$ cat src/rtl/bin2gray_stream.sv
`default_nettype none
// ============================================================================
// Module   : bin2gray_stream
// Purpose  : Pipelined binary-to-Gray symbol encoder with valid/ready flow
//            control on both sides, one symbol per cycle, bubble collapsing.
// Revision : 1.0 - initial release
// ============================================================================
module bin2gray_stream #(
    parameter int  MODULATION_ORDER = 16,
    parameter int  PIPE_STAGES      = 2,
    localparam int W                = $clog2(MODULATION_ORDER)
) (
    input  logic         clk,
    input  logic         rst_n,
    input  logic         i_valid,
    output logic         o_ready,
    input  logic [W-1:0] i_binary_code,
    output logic         o_valid,
    input  logic         i_ready,
    output logic [W-1:0] o_gray_code,
    output logic         o_busy
);

    logic [PIPE_STAGES-1:0] vld_q;
    logic [PIPE_STAGES-1:0] vld_d;
    logic [W-1:0]           data_q [PIPE_STAGES];
    logic [W-1:0]           data_d [PIPE_STAGES];
    logic [PIPE_STAGES-1:0] w_adv;
    logic [W-1:0]           w_gray;
    logic                   w_accept;

    assign w_gray   = i_binary_code ^ (i_binary_code >> 1);
    assign o_ready  = w_adv[0] & rst_n;
    assign w_accept = i_valid & o_ready;

    // A stage may advance if it is empty or the stage after it advances,
    // so bubbles anywhere in the pipe are squeezed out.
    always_comb begin
        w_adv = '0;
        w_adv[PIPE_STAGES-1] = ~vld_q[PIPE_STAGES-1] | i_ready;
        for (int k = PIPE_STAGES - 2; k >= 0; k--) begin
            w_adv[k] = ~vld_q[k] | w_adv[k+1];
        end
    end

    always_comb begin
        vld_d     = '0;
        data_d[0] = w_gray;
        vld_d[0]  = w_accept;
        for (int k = 1; k < PIPE_STAGES; k++) begin
            vld_d[k]  = vld_q[k-1];
            data_d[k] = data_q[k-1];
        end
    end

    always_ff @(posedge clk) begin
        if (!rst_n) begin
            vld_q <= '0;
            for (int k = 0; k < PIPE_STAGES; k++) begin
                data_q[k] <= '0;
            end
        end else begin
            for (int k = 0; k < PIPE_STAGES; k++) begin
                if (w_adv[k]) begin
                    vld_q[k] <= vld_d[k];
                    // Data only moves with a real symbol; an empty output keeps its last code.
                    if (vld_d[k]) begin
                        data_q[k] <= data_d[k];
                    end
                end
            end
        end
    end

    assign o_valid     = vld_q[PIPE_STAGES-1];
    assign o_gray_code = data_q[PIPE_STAGES-1];
    assign o_busy      = |vld_q;

endmodule
`default_nettype wire

$ cat config.mk
export PLATFORM = ihp-sg13g2
export DESIGN_NAME = bin2gray_stream
export DESIGN_NICKNAME = d
export VERILOG_FILES = /design/src/rtl/bin2gray_stream.sv
export SDC_FILE = /design/constraint.sdc
export NUM_CORES = 1
export LEC_CHECK = 0
export BUFFER_PORTS_ARGS = -buffer_cell sg13g2_buf_4
export CORE_AREA = 22 22 85 88
export CTS_CLUSTER_SIZE = 7
export DETAILED_ROUTE_END_ITERATION = 12
export DIE_AREA = 0 0 107 110
export HOLD_SLACK_MARGIN = 0.15
export PLACE_DENSITY = 0.38
export SKIP_CTS_REPAIR_TIMING = 1
export SYNTH_ARGS = -nofsm -noshare
export SYNTH_HDL_FRONTEND = slang
export SYNTH_SLANG_ARGS = --single-unit
$ cat constraint.sdc
create_clock -name clk -period 1.2 [get_ports clk]
set_clock_uncertainty 0.2 [all_clocks]
set_input_delay 0.06 -clock clk [delete_from_list [all_inputs] [get_ports clk]]
set_output_delay 0.06 -clock clk [all_outputs]
set_load 0.02 [all_outputs]
==> Yosys cells after proc, flatten, opt, wreduce, memory -nomap -nowiden <==
Memories as Yosys holds them, arrays and structs flattened.
Index checks and enable logic that the tools add are counted.
{ "word_totals": {"ff_bits": 2, "ram_bits": 8, "input_bits": 8, "out_inout_bits": 7, "elab_cells": 24, "n_memories": 1} }
{ "mem_list": {"columns": ["memory", "words", "width", "rd", "rd_clocked_by_memory_dff", "write_ports", "line_no", "source"], "rows": [
  ["data_q", 2, 4, 2, 0, 2, "26", "logic [W-1:0] data_q [PIPE_STAGES];"]
]} }
{ "classes": {"mux": 11, "bitwise_logic": 9, "reduce_logical": 1} }
{ "ops": {"columns": ["operator", "count"], "rows": [
  ["$mux W1", 9],
  ["$mux W4", 2],
  ["$or A1 B1 Y1", 4],
  ["$xor A4 B3 Y4", 1],
  ["$and A1 B1 Y1", 2],
  ["$not A1 Y1", 2],
  ["$reduce_or A2 Y1", 1]
]} }

==> Logic depth before layout (Yosys ltp) <==
Gate-level depths: netlist of the first run.
{ "depth": {"depth_word": 10, "ltp_mapped": 3, "mapped_depth_nobuf": 3} }

==> Worst setup path before layout of the first run <==
Ideal clock, no wire load.
{ "synth_timing": {"kind": "register to register", "from": "register vld_q[1]", "to": "memory data_q[0][3] (netlist bit)", "setup_time_ns": 0.118, "arrival_ns": 0.716, "required_time_ns": 0.882, "path_slack_ns": 0.166, "stages_incl_launch_ff": 4, "n_path_buf": 0, "synth_period_minus_slack_ns": 1.034, "path_cell_list": "dfrbpq_1 nand3b_1 and2_2 mux2_1"} }
{ "synth_rtl": {"columns": ["item", "line_no", "source"], "rows": [
  ["start: declaration", "24", "logic [PIPE_STAGES-1:0] vld_q;"],
  ["start signal: indexed assignment", "65", "vld_q[k] <= vld_d[k];"],
  ["end: declaration", "26", null]
]} }

==> Worst setup path after layout of the first run <==
{ "layout_timing": {"from": "register vld_q[1]", "to": "output o_ready"} }
{ "layout_via": {"elab_chain_cells": 4} }
{ "layout_lines": {"columns": ["item", "line_no", "source"], "rows": [
  ["$not A1 Y1", "40", "w_adv[PIPE_STAGES-1] = ~vld_q[PIPE_STAGES-1] | i_ready;"],
  ["$or A1 B1 Y1", "40", null],
  ["$or A1 B1 Y1", "42", "w_adv[k] = ~vld_q[k] | w_adv[k+1];"],
  ["$and A1 B1 Y1", "33", "assign o_ready = w_adv[0] & rst_n;"],
  ["end: declaration", "16", "output logic o_ready,"]
]} }
Every way passes these cells.

==> impl_metrics.env, run 1 <==
export IMPL_crit_family="flip-flops"
export IMPL_switching_power_uw=105
export IMPL_nWellTaps=0
export IMPL_crit_path_start="vld_q[1]"
export IMPL_crit_type="reg2out"
export IMPL_numPortBuffers=14
export IMPL_synth_cell_types=17
export IMPL_drc=0
export IMPL_die_height_um=110
export IMPL_routedWlPerCell_um=19.4
export IMPL_worstSetupStartpointType="flip-flop"
export IMPL_slew_headroom=0.920
export IMPL_path_cells="nand3b_1 -> buf_1 -> and2_1 -> buf_4"
export IMPL_grt_pass1_vias=488
export IMPL_synthCells=51
export IMPL_seq_area_frac_synth=0.559
export IMPL_required_ns=0.94
export IMPL_final_common_cell="buf_4"
export IMPL_setup_violations=0
export IMPL_final_cell_mix="14 x buf_4, 10 x tiehi, 9 x dfrbpq_1, 8 x o21ai_1, 6 x dlygate4sd3_1"
export IMPL_fanout_violations=0
export IMPL_drv_cap=0
export IMPL_swShare=0.157
export IMPL_total_power_uw=670
export IMPL_dieArea_um2=11800
export IMPL_worstPathMaxFanout=5
export IMPL_avgSynthCellArea_um2=17.2
export IMPL_nets=94
export IMPL_globalplace_congestion=0.492
export IMPL_min_delay_start="i_ready"
export IMPL_finalCritPeriodShare=0.898
export IMPL_tritoncts="done"
export IMPL_numCtsBuffers=3
export IMPL_drv_slew=0
export IMPL_start_util=0.217
export IMPL_antenna_found_initial=0
export IMPL_dp_hpwl_um=1380
export IMPL_p_seq_frac=0.710
export IMPL_finalHoldViolations=0
export IMPL_mappedNetlistArea_um2=876
export IMPL_fmax_mhz=928
export IMPL_rsz0062_at_grt="no"
export IMPL_grt_max_degree=9
export IMPL_clkTransAtPathRegs_ns=0.06
export IMPL_worst_pin_slew_ns=0.201
export IMPL_via_per_inst=4.95
export IMPL_clockBufferDepth=2
export IMPL_status="finished clean"
export IMPL_drt_total_wl_um=1630
export IMPL_fillers=271
export IMPL_htreeDepth=1
export IMPL_clk_latency_ns=0.16
export IMPL_combPwrFrac=0.118
export IMPL_peakVddDrop_mv=1.80
export IMPL_path_buf_inv=2
export IMPL_drive_above_1_share=0.238
export IMPL_first_iter_violations=4
export IMPL_rows=17
export IMPL_track_usage=0.0226
export IMPL_antennaDiodeCount=0
export IMPL_synth_seq_cells=10
export IMPL_synthToLayoutAreaGrowth_pct=46.0
export IMPL_arrival_ns=0.82
export IMPL_root_buffer="buf_2"
export IMPL_hold_class="in2reg"
export IMPL_setup_tns_ns=0
export IMPL_power_density_nw_per_um2=524
export IMPL_io_pins=15
export IMPL_grt_pass1_wl_um=2810
export IMPL_vias=416
export IMPL_crit_slowest_cell="dfrbpq_1"
export IMPL_p_leak_nw=179
export IMPL_critical_path_max_stage_delay_ns=0.23
export IMPL_first_pass_iters=2
export IMPL_period_minus_slack_ns=1.08
export IMPL_ant_nets=0
export IMPL_p_int_uw=564
export IMPL_grt_overflow_total=0
export IMPL_p_clk_frac=0.171
export IMPL_yosys_warnings=1
export IMPL_die_w_um=107
export IMPL_cts_sinks=10
export IMPL_reg2reg_from="vld_q[1]"
export IMPL_critPathCaptureType="primary output"
export IMPL_core_um2=4040
-- cell families (layout without fill, tap and decap cells) --
| logic type | count (synthesis) | in the layout | share of synthesized area |
|---|---|---|---|
| DFF | 10 | 10 | 0.559 |
| muxes | 1 | 1 | 0.0207 |
| AOI/OAI and AO/OA | 13 | 13 | 0.135 |
| buffers and inverters | 5 | 29 | 0.0331 |
| other | 1 | 10 | 0.00828 |
| xor gates and xnor gates | 3 | 3 | 0.0497 |
| and+or+nand+nor | 18 | 18 | 0.195 |
-- registers in the layout, indices dropped and copies added (netlist names) --
register,cells
vld_q,2
data_q,8
-- metal layers --
layer   part of all wire  wire length [um]  GRT usage
Metal3              0.51               828     0.0414
Metal4                 0                 0          0
Metal2              0.49               805     0.0498
Metal5                 0                 0          0
-- power groups by stage --
stage	combinational, mW	clock, mW	sequential (mW)
after floorplan	0.0331	0	0.483
after global placement	0.0692	0	0.482
after detailed placement	0.0681	0	0.482
after CTS	0.0683	0.122	0.475
after global routing	0.0894	0.136	0.476
final	0.0793	0.115	0.476
-- through the flow --
stage | hold slack (ns) | utilization | cells | setup slack (ns) | instance area (um2)
after detailed placement | 0.0480 | 0.285 | 75 | 0.229 | 1150
after global routing | 0.0269 | 0.317 | 84 | 0.0124 | 1280
after floorplan | -0.0383 | - | 60 | 0.166 | 942
after CTS | -0.132 | 0.292 | 78 | 0.0429 | 1180
after global placement | 0.0496 | 0.285 | 75 | 0.213 | 1150
final | 0.00307 | 0.317 | 84 | 0.123 | 1280
-- worst reg2reg max path, stage by stage (launching register included) --
cell	delay [ns]
dfrbpq_1	0.23
nor2b_1	0.23
o21ai_1	0.10
a21oi_1	0.08
-- worst paths after layout --
check	to	cells past startpoint	slack, ns
worst min register to register	data_q[0][0]	2	0.11
worst min-delay path	vld_q[1]	4	0.003
worst max register to register	data_q[0][5]	3	0.23
worst max-delay path	o_ready	4	0.12
-- layout make-up --
type,count,area [um2],share of cell area
Sequential cell,10,492,0.384
Multi-Input combinational cell,35,350,0.274
Tie cell,10,72.6,0.0567
Timing Repair Buffer,22,316,0.247
Clock buffer,3,27.2,0.0213
Inverter,4,21.8,0.0170
-- cells in the mapped netlist (all sizes together) --
library cell  count  area, um2
a21oi             5       45.4
and2              4       38.1
buf               1       7.26
dfrbpq           10        490
inv               4       21.8
mux2              1       18.1
nand2             3       21.8
nand2b            1       9.07
nand3             4       36.3
nand3b            1       12.7
nand4             3       32.7
nor2b             1       9.07
o21ai             8       72.6
or2               1       10.9
tiehi             1       7.26
xor2              3       43.5
Power figures use the tool's default switching activity.
==> run 2: changes to the inputs <==
- RECOVER_POWER: unset -> 25
==> impl_metrics.env, run 2 (synthesis results as in run 1) <==
export IMPL_setup_tns_ns=0
export IMPL_critPathCaptureType="primary output"
export IMPL_rr_worst_depth=3
export IMPL_grt_max_degree=9
export IMPL_finalCritPeriodShare=0.897
export IMPL_drive_above_1_share=0.190
export IMPL_rows=17
export IMPL_min_delay_start="i_ready"
export IMPL_p_leak_nw=179
export IMPL_crit_family="flip-flops"
export IMPL_dieArea_um2=11800
export IMPL_design_area_um2=1250
export IMPL_slew_headroom=0.920
export IMPL_clockBufferDepth=2
export IMPL_final_cell_mix="10 x tiehi, 10 x buf_4, 9 x dfrbpq_1, 8 x o21ai_1"
export IMPL_via_per_inst=4.96
export IMPL_worst_pin_slew_ns=0.201
export IMPL_reg_top3="data_q x8, vld_q x2"
export IMPL_worstSetupStartpointType="flip-flop"
export IMPL_routedWlPerCell_um=19.4
export IMPL_reg2reg_from="vld_q[1]"
export IMPL_status="finished clean"
export IMPL_vias=417
export IMPL_grt_pass1_wl_um=2810
export IMPL_path_buf_inv=2
export IMPL_dr_wl_metal4_um=0
export IMPL_antenna_found_initial=0
export IMPL_first_pass_iters=2
export IMPL_arrival_ns=0.82
export IMPL_dp_cells=75
export IMPL_grt_overflow_total=0
export IMPL_required_ns=0.94
export IMPL_globalplace_congestion=0.492
export IMPL_tritoncts="done"
export IMPL_stdcell_count=84
export IMPL_htreeDepth=1
export IMPL_die_w_um=107
export IMPL_antennaDiodeCount=0
export IMPL_finalHoldViolations=0
export IMPL_nets=94
export IMPL_crit_type="reg2out"
export IMPL_period_minus_slack_ns=1.08
export IMPL_first_iter_violations=5
export IMPL_holdPathEnd="vld_q[1]"
export IMPL_seqCellArea_um2=492
export IMPL_numPortBuffers=14
export IMPL_largest_register_ffs=8
export IMPL_grt_pass1_vias=488
export IMPL_root_buffer="buf_2"
export IMPL_hold_class="in2reg"
export IMPL_reg2reg_slack_ns=0.23
export IMPL_core_um2=4040
export IMPL_clk_latency_ns=0.16
export IMPL_clkTransAtPathRegs_ns=0.06
export IMPL_multi_input_area_um2=350
export IMPL_cts_sinks=10
export IMPL_drc=0
export IMPL_fillers=275
export IMPL_worstPathMaxFanout=5
export IMPL_top_register="data_q"
export IMPL_die_height_um=110
export IMPL_setup_violations=0
export IMPL_io_pins=15
export IMPL_crit_slowest_cell="dfrbpq_1"
export IMPL_start_util=0.217
export IMPL_holdPathStages=4
export IMPL_numCtsBuffers=3
export IMPL_rsz0062_at_grt="no"
export IMPL_fanout_violations=0
export IMPL_synthToLayoutAreaGrowth_pct=42.6
export IMPL_rr_endpoint="data_q[0][5]"
export IMPL_fmax_mhz=929
export IMPL_total_power_uw=667
export IMPL_drv_slew=0
export IMPL_power_density_nw_per_um2=534
export IMPL_track_usage=0.0226
export IMPL_path_cells="nand3b_1 -> buf_1 -> and2_1 -> buf_4"
export IMPL_wl_metal2_um=802
export IMPL_cp_depth=4
export IMPL_dp_hpwl_um=1380
export IMPL_peakVddDrop_mv=1.79
export IMPL_dpl_cell_area_um2=1150
export IMPL_drv_cap=0
export IMPL_metal3_length_um=825
export IMPL_nWellTaps=0
export IMPL_drt_total_wl_um=1630
export IMPL_fin_util=0.309
export IMPL_ant_nets=0
export IMPL_critical_path_max_stage_delay_ns=0.23
run 2: report_power, final:
group	switching [mW]	internal [mW]
Sequential	0.00733	0.468
Clock	0.0647	0.0497
Combinational	0.0331	0.0441
Total	0.105	0.562
run 2: area by class of cell:
cell class	instances	share of cell area
clock buffers	3	0.0218
multi-input cells	35	0.280
repair buffers	22	0.229
inverters	4	0.0174
flip-flops and latches	10	0.393
tie cells	10	0.0581
run 2: tightest hold or removal path: stages:
cell	delay (ns)
buf_4	0.07
nor2b_1	0.07
o21ai_1	0.10
inv_1	0.03
run 2: through the flow:
| stage | hold WS, ns | worst slack (ns) |
|---|---|---|
| final | 0.00404 | 0.123 |
| after global routing | 0.0269 | 0.0124 |
| after CTS | -0.132 | 0.0429 |
| after detailed placement | 0.0480 | 0.229 |
| after global placement | 0.0496 | 0.213 |
| after floorplan | -0.0383 | 0.166 |
run 2: per-layer routing:
layer,track usage,vias up,part of all wire
Metal5,0,-,0
Metal4,0,0,0
Metal3,0.0414,0,0.51
Metal2,0.0498,176,0.49
Metal1,-,241,-
run 2: how the worst max path moves through the flow:
stage	start	endpoint
CTS	vld_q[0]	o_ready
global route	vld_q[1]	o_ready
finish	vld_q[1]	o_ready
floorplan	vld_q[1]	data_q[0][3]
global placement	vld_q[0]	data_q[0][3]
detailed placement	vld_q[0]	data_q[0][3]
==> run 3: changes to the inputs <==
- clock period: 1.2 -> 1.3 ns (I/O delays scaled with it)
==> impl_metrics.env, run 3 (synthesis results as in run 1) <==
export IMPL_dp_cells=75
export IMPL_ant_nets=0
export IMPL_first_iter_violations=22
export IMPL_nWellTaps=0
export IMPL_swShare=0.162
export IMPL_globalplace_congestion=0.492
export IMPL_p_clk_frac=0.174
export IMPL_antenna_found_initial=0
export IMPL_arrival_ns=0.94
export IMPL_combPwrFrac=0.127
export IMPL_core_um2=4040
export IMPL_p_seq_frac=0.699
export IMPL_period_minus_slack_ns=1.20
export IMPL_drt_total_wl_um=1720
export IMPL_power_density_nw_per_um2=482
export IMPL_drc=0
export IMPL_setup_tns_ns=0
export IMPL_grt_overflow_total=0
export IMPL_antennaDiodeCount=0
export IMPL_grt_max_degree=9
export IMPL_crit_type="in2out"
export IMPL_hold_class="reg2reg"
export IMPL_synthToLayoutAreaGrowth_pct=48.0
export IMPL_path_buf_inv=4
export IMPL_slew_headroom=0.920
export IMPL_fanout_violations=0
export IMPL_finalHoldViolations=0
export IMPL_stdcell_count=87
export IMPL_final_cell_mix="10 x dfrbpq_1, 10 x tiehi, 10 x buf_4, 9 x dlygate4sd3_1, 8 x o21ai_1"
export IMPL_clk_latency_ns=0.16
export IMPL_cts_sinks=10
export IMPL_via_per_inst=5.03
export IMPL_top_register="data_q"
export IMPL_metal3_length_um=862
export IMPL_rsz0062_at_grt="no"
export IMPL_path_cells="dlygate4sd3_1 -> buf_4 -> nand3b_1 -> buf_1 -> and2_1 -> buf_4"
export IMPL_path_common_cell="buf_4"
export IMPL_drive_above_1_share=0.172
export IMPL_grt_pass1_wl_um=2870
export IMPL_wl_metal2_um=850
export IMPL_routed_top_layer="Metal4"
export IMPL_numCtsBuffers=3
export IMPL_drv_cap=0
export IMPL_crit_slowest_cell="dlygate4sd3_1"
export IMPL_status="finished clean"
export IMPL_fillers=278
export IMPL_worst_pin_slew_ns=0.200
export IMPL_worstPathMaxFanout=5
export IMPL_critical_path_max_stage_delay_ns=0.36
export IMPL_rows=17
export IMPL_dp_hpwl_um=1380
export IMPL_htreeDepth=1
export IMPL_drv_slew=0
export IMPL_start_util=0.217
export IMPL_crit_family="buffers and inverters"
export IMPL_worstSetupStartpointType="input port"
export IMPL_vias=438
export IMPL_nets=97
export IMPL_numPortBuffers=14
export IMPL_p_leak_nw=178
export IMPL_fmax_mhz=833
export IMPL_finalCritPeriodShare=0.924
export IMPL_tritoncts="done"
export IMPL_io_pins=15
export IMPL_required_ns=1.03
export IMPL_dr_wl_metal4_um=5
export IMPL_total_power_uw=626
export IMPL_first_pass_iters=3
export IMPL_track_usage=0.0234
export IMPL_peakVddDrop_mv=1.62
export IMPL_die_w_um=107
export IMPL_clockBufferDepth=2
export IMPL_largest_register_ffs=8
export IMPL_p_int_uw=524
export IMPL_clkTransAtPathRegs_ns=0.05
export IMPL_dieArea_um2=11800
export IMPL_routedWlPerCell_um=19.7
export IMPL_die_height_um=110
export IMPL_grt_pass1_vias=454
export IMPL_setup_violations=0
export IMPL_reg_top3="data_q x8, vld_q x2"
export IMPL_critPathCaptureType="primary output"
export IMPL_switching_power_uw=101
export IMPL_root_buffer="buf_2"
[run 3: final timing paths]
check	slack (ns)	from	to	depth (start not counted)
hold reg to reg	0.11	data_q[0][1]	data_q[0][1]	2
setup reg to reg	0.26	data_q[0][0]	data_q[0][4]	3
setup / recovery	0.1	i_ready	o_ready	6
hold / removal	0.11	data_q[0][1]	data_q[0][1]	2
[run 3: layer usage]
metal,vias up,GRT usage
Metal1,247,-
Metal3,2,0.0414
Metal2,189,0.0531
Metal4,0,0
Metal5,-,0
[run 3: area by class of cell]
| cell class | count | area, um2 | area share |
|---|---|---|---|
| clock buffer | 3 | 27.2 | 0.0210 |
| inverter | 4 | 21.8 | 0.0168 |
| multi-input combinational | 35 | 350 | 0.270 |
| sequential | 10 | 490 | 0.378 |
| tie | 10 | 72.6 | 0.0559 |
| timing repair buffer | 25 | 336 | 0.259 |
[run 3: worst min-delay path, cell delays in order, from the launching register on]
cell and delay [ns]:
dfrbpq_1 0.19, nand2_1 0.04, o21ai_1 0.05
[run 3: stage by stage]
step	hold WS, ns	util	cell area (um2)	worst slack (ns)
2_1_floorplan	-0.0333	-	942	0.266
3_3_place_gp	0.0544	0.285	1150	0.313
3_5_place_dp	0.0523	0.285	1150	0.321
4_1_cts	-0.127	0.292	1180	0.134
5_1_grt	0.147	0.321	1300	0.0259
6_report	0.114	0.321	1300	0.0993
[run 3: power by group through the flow]
stage	sequential, mW	combinational [mW]	clock (mW)
floorplan	0.446	0.0305	0
global placement	0.445	0.0639	0
detailed placement	0.445	0.0630	0
CTS	0.438	0.0633	0.116
global route	0.438	0.0882	0.128
finish	0.437	0.0792	0.109
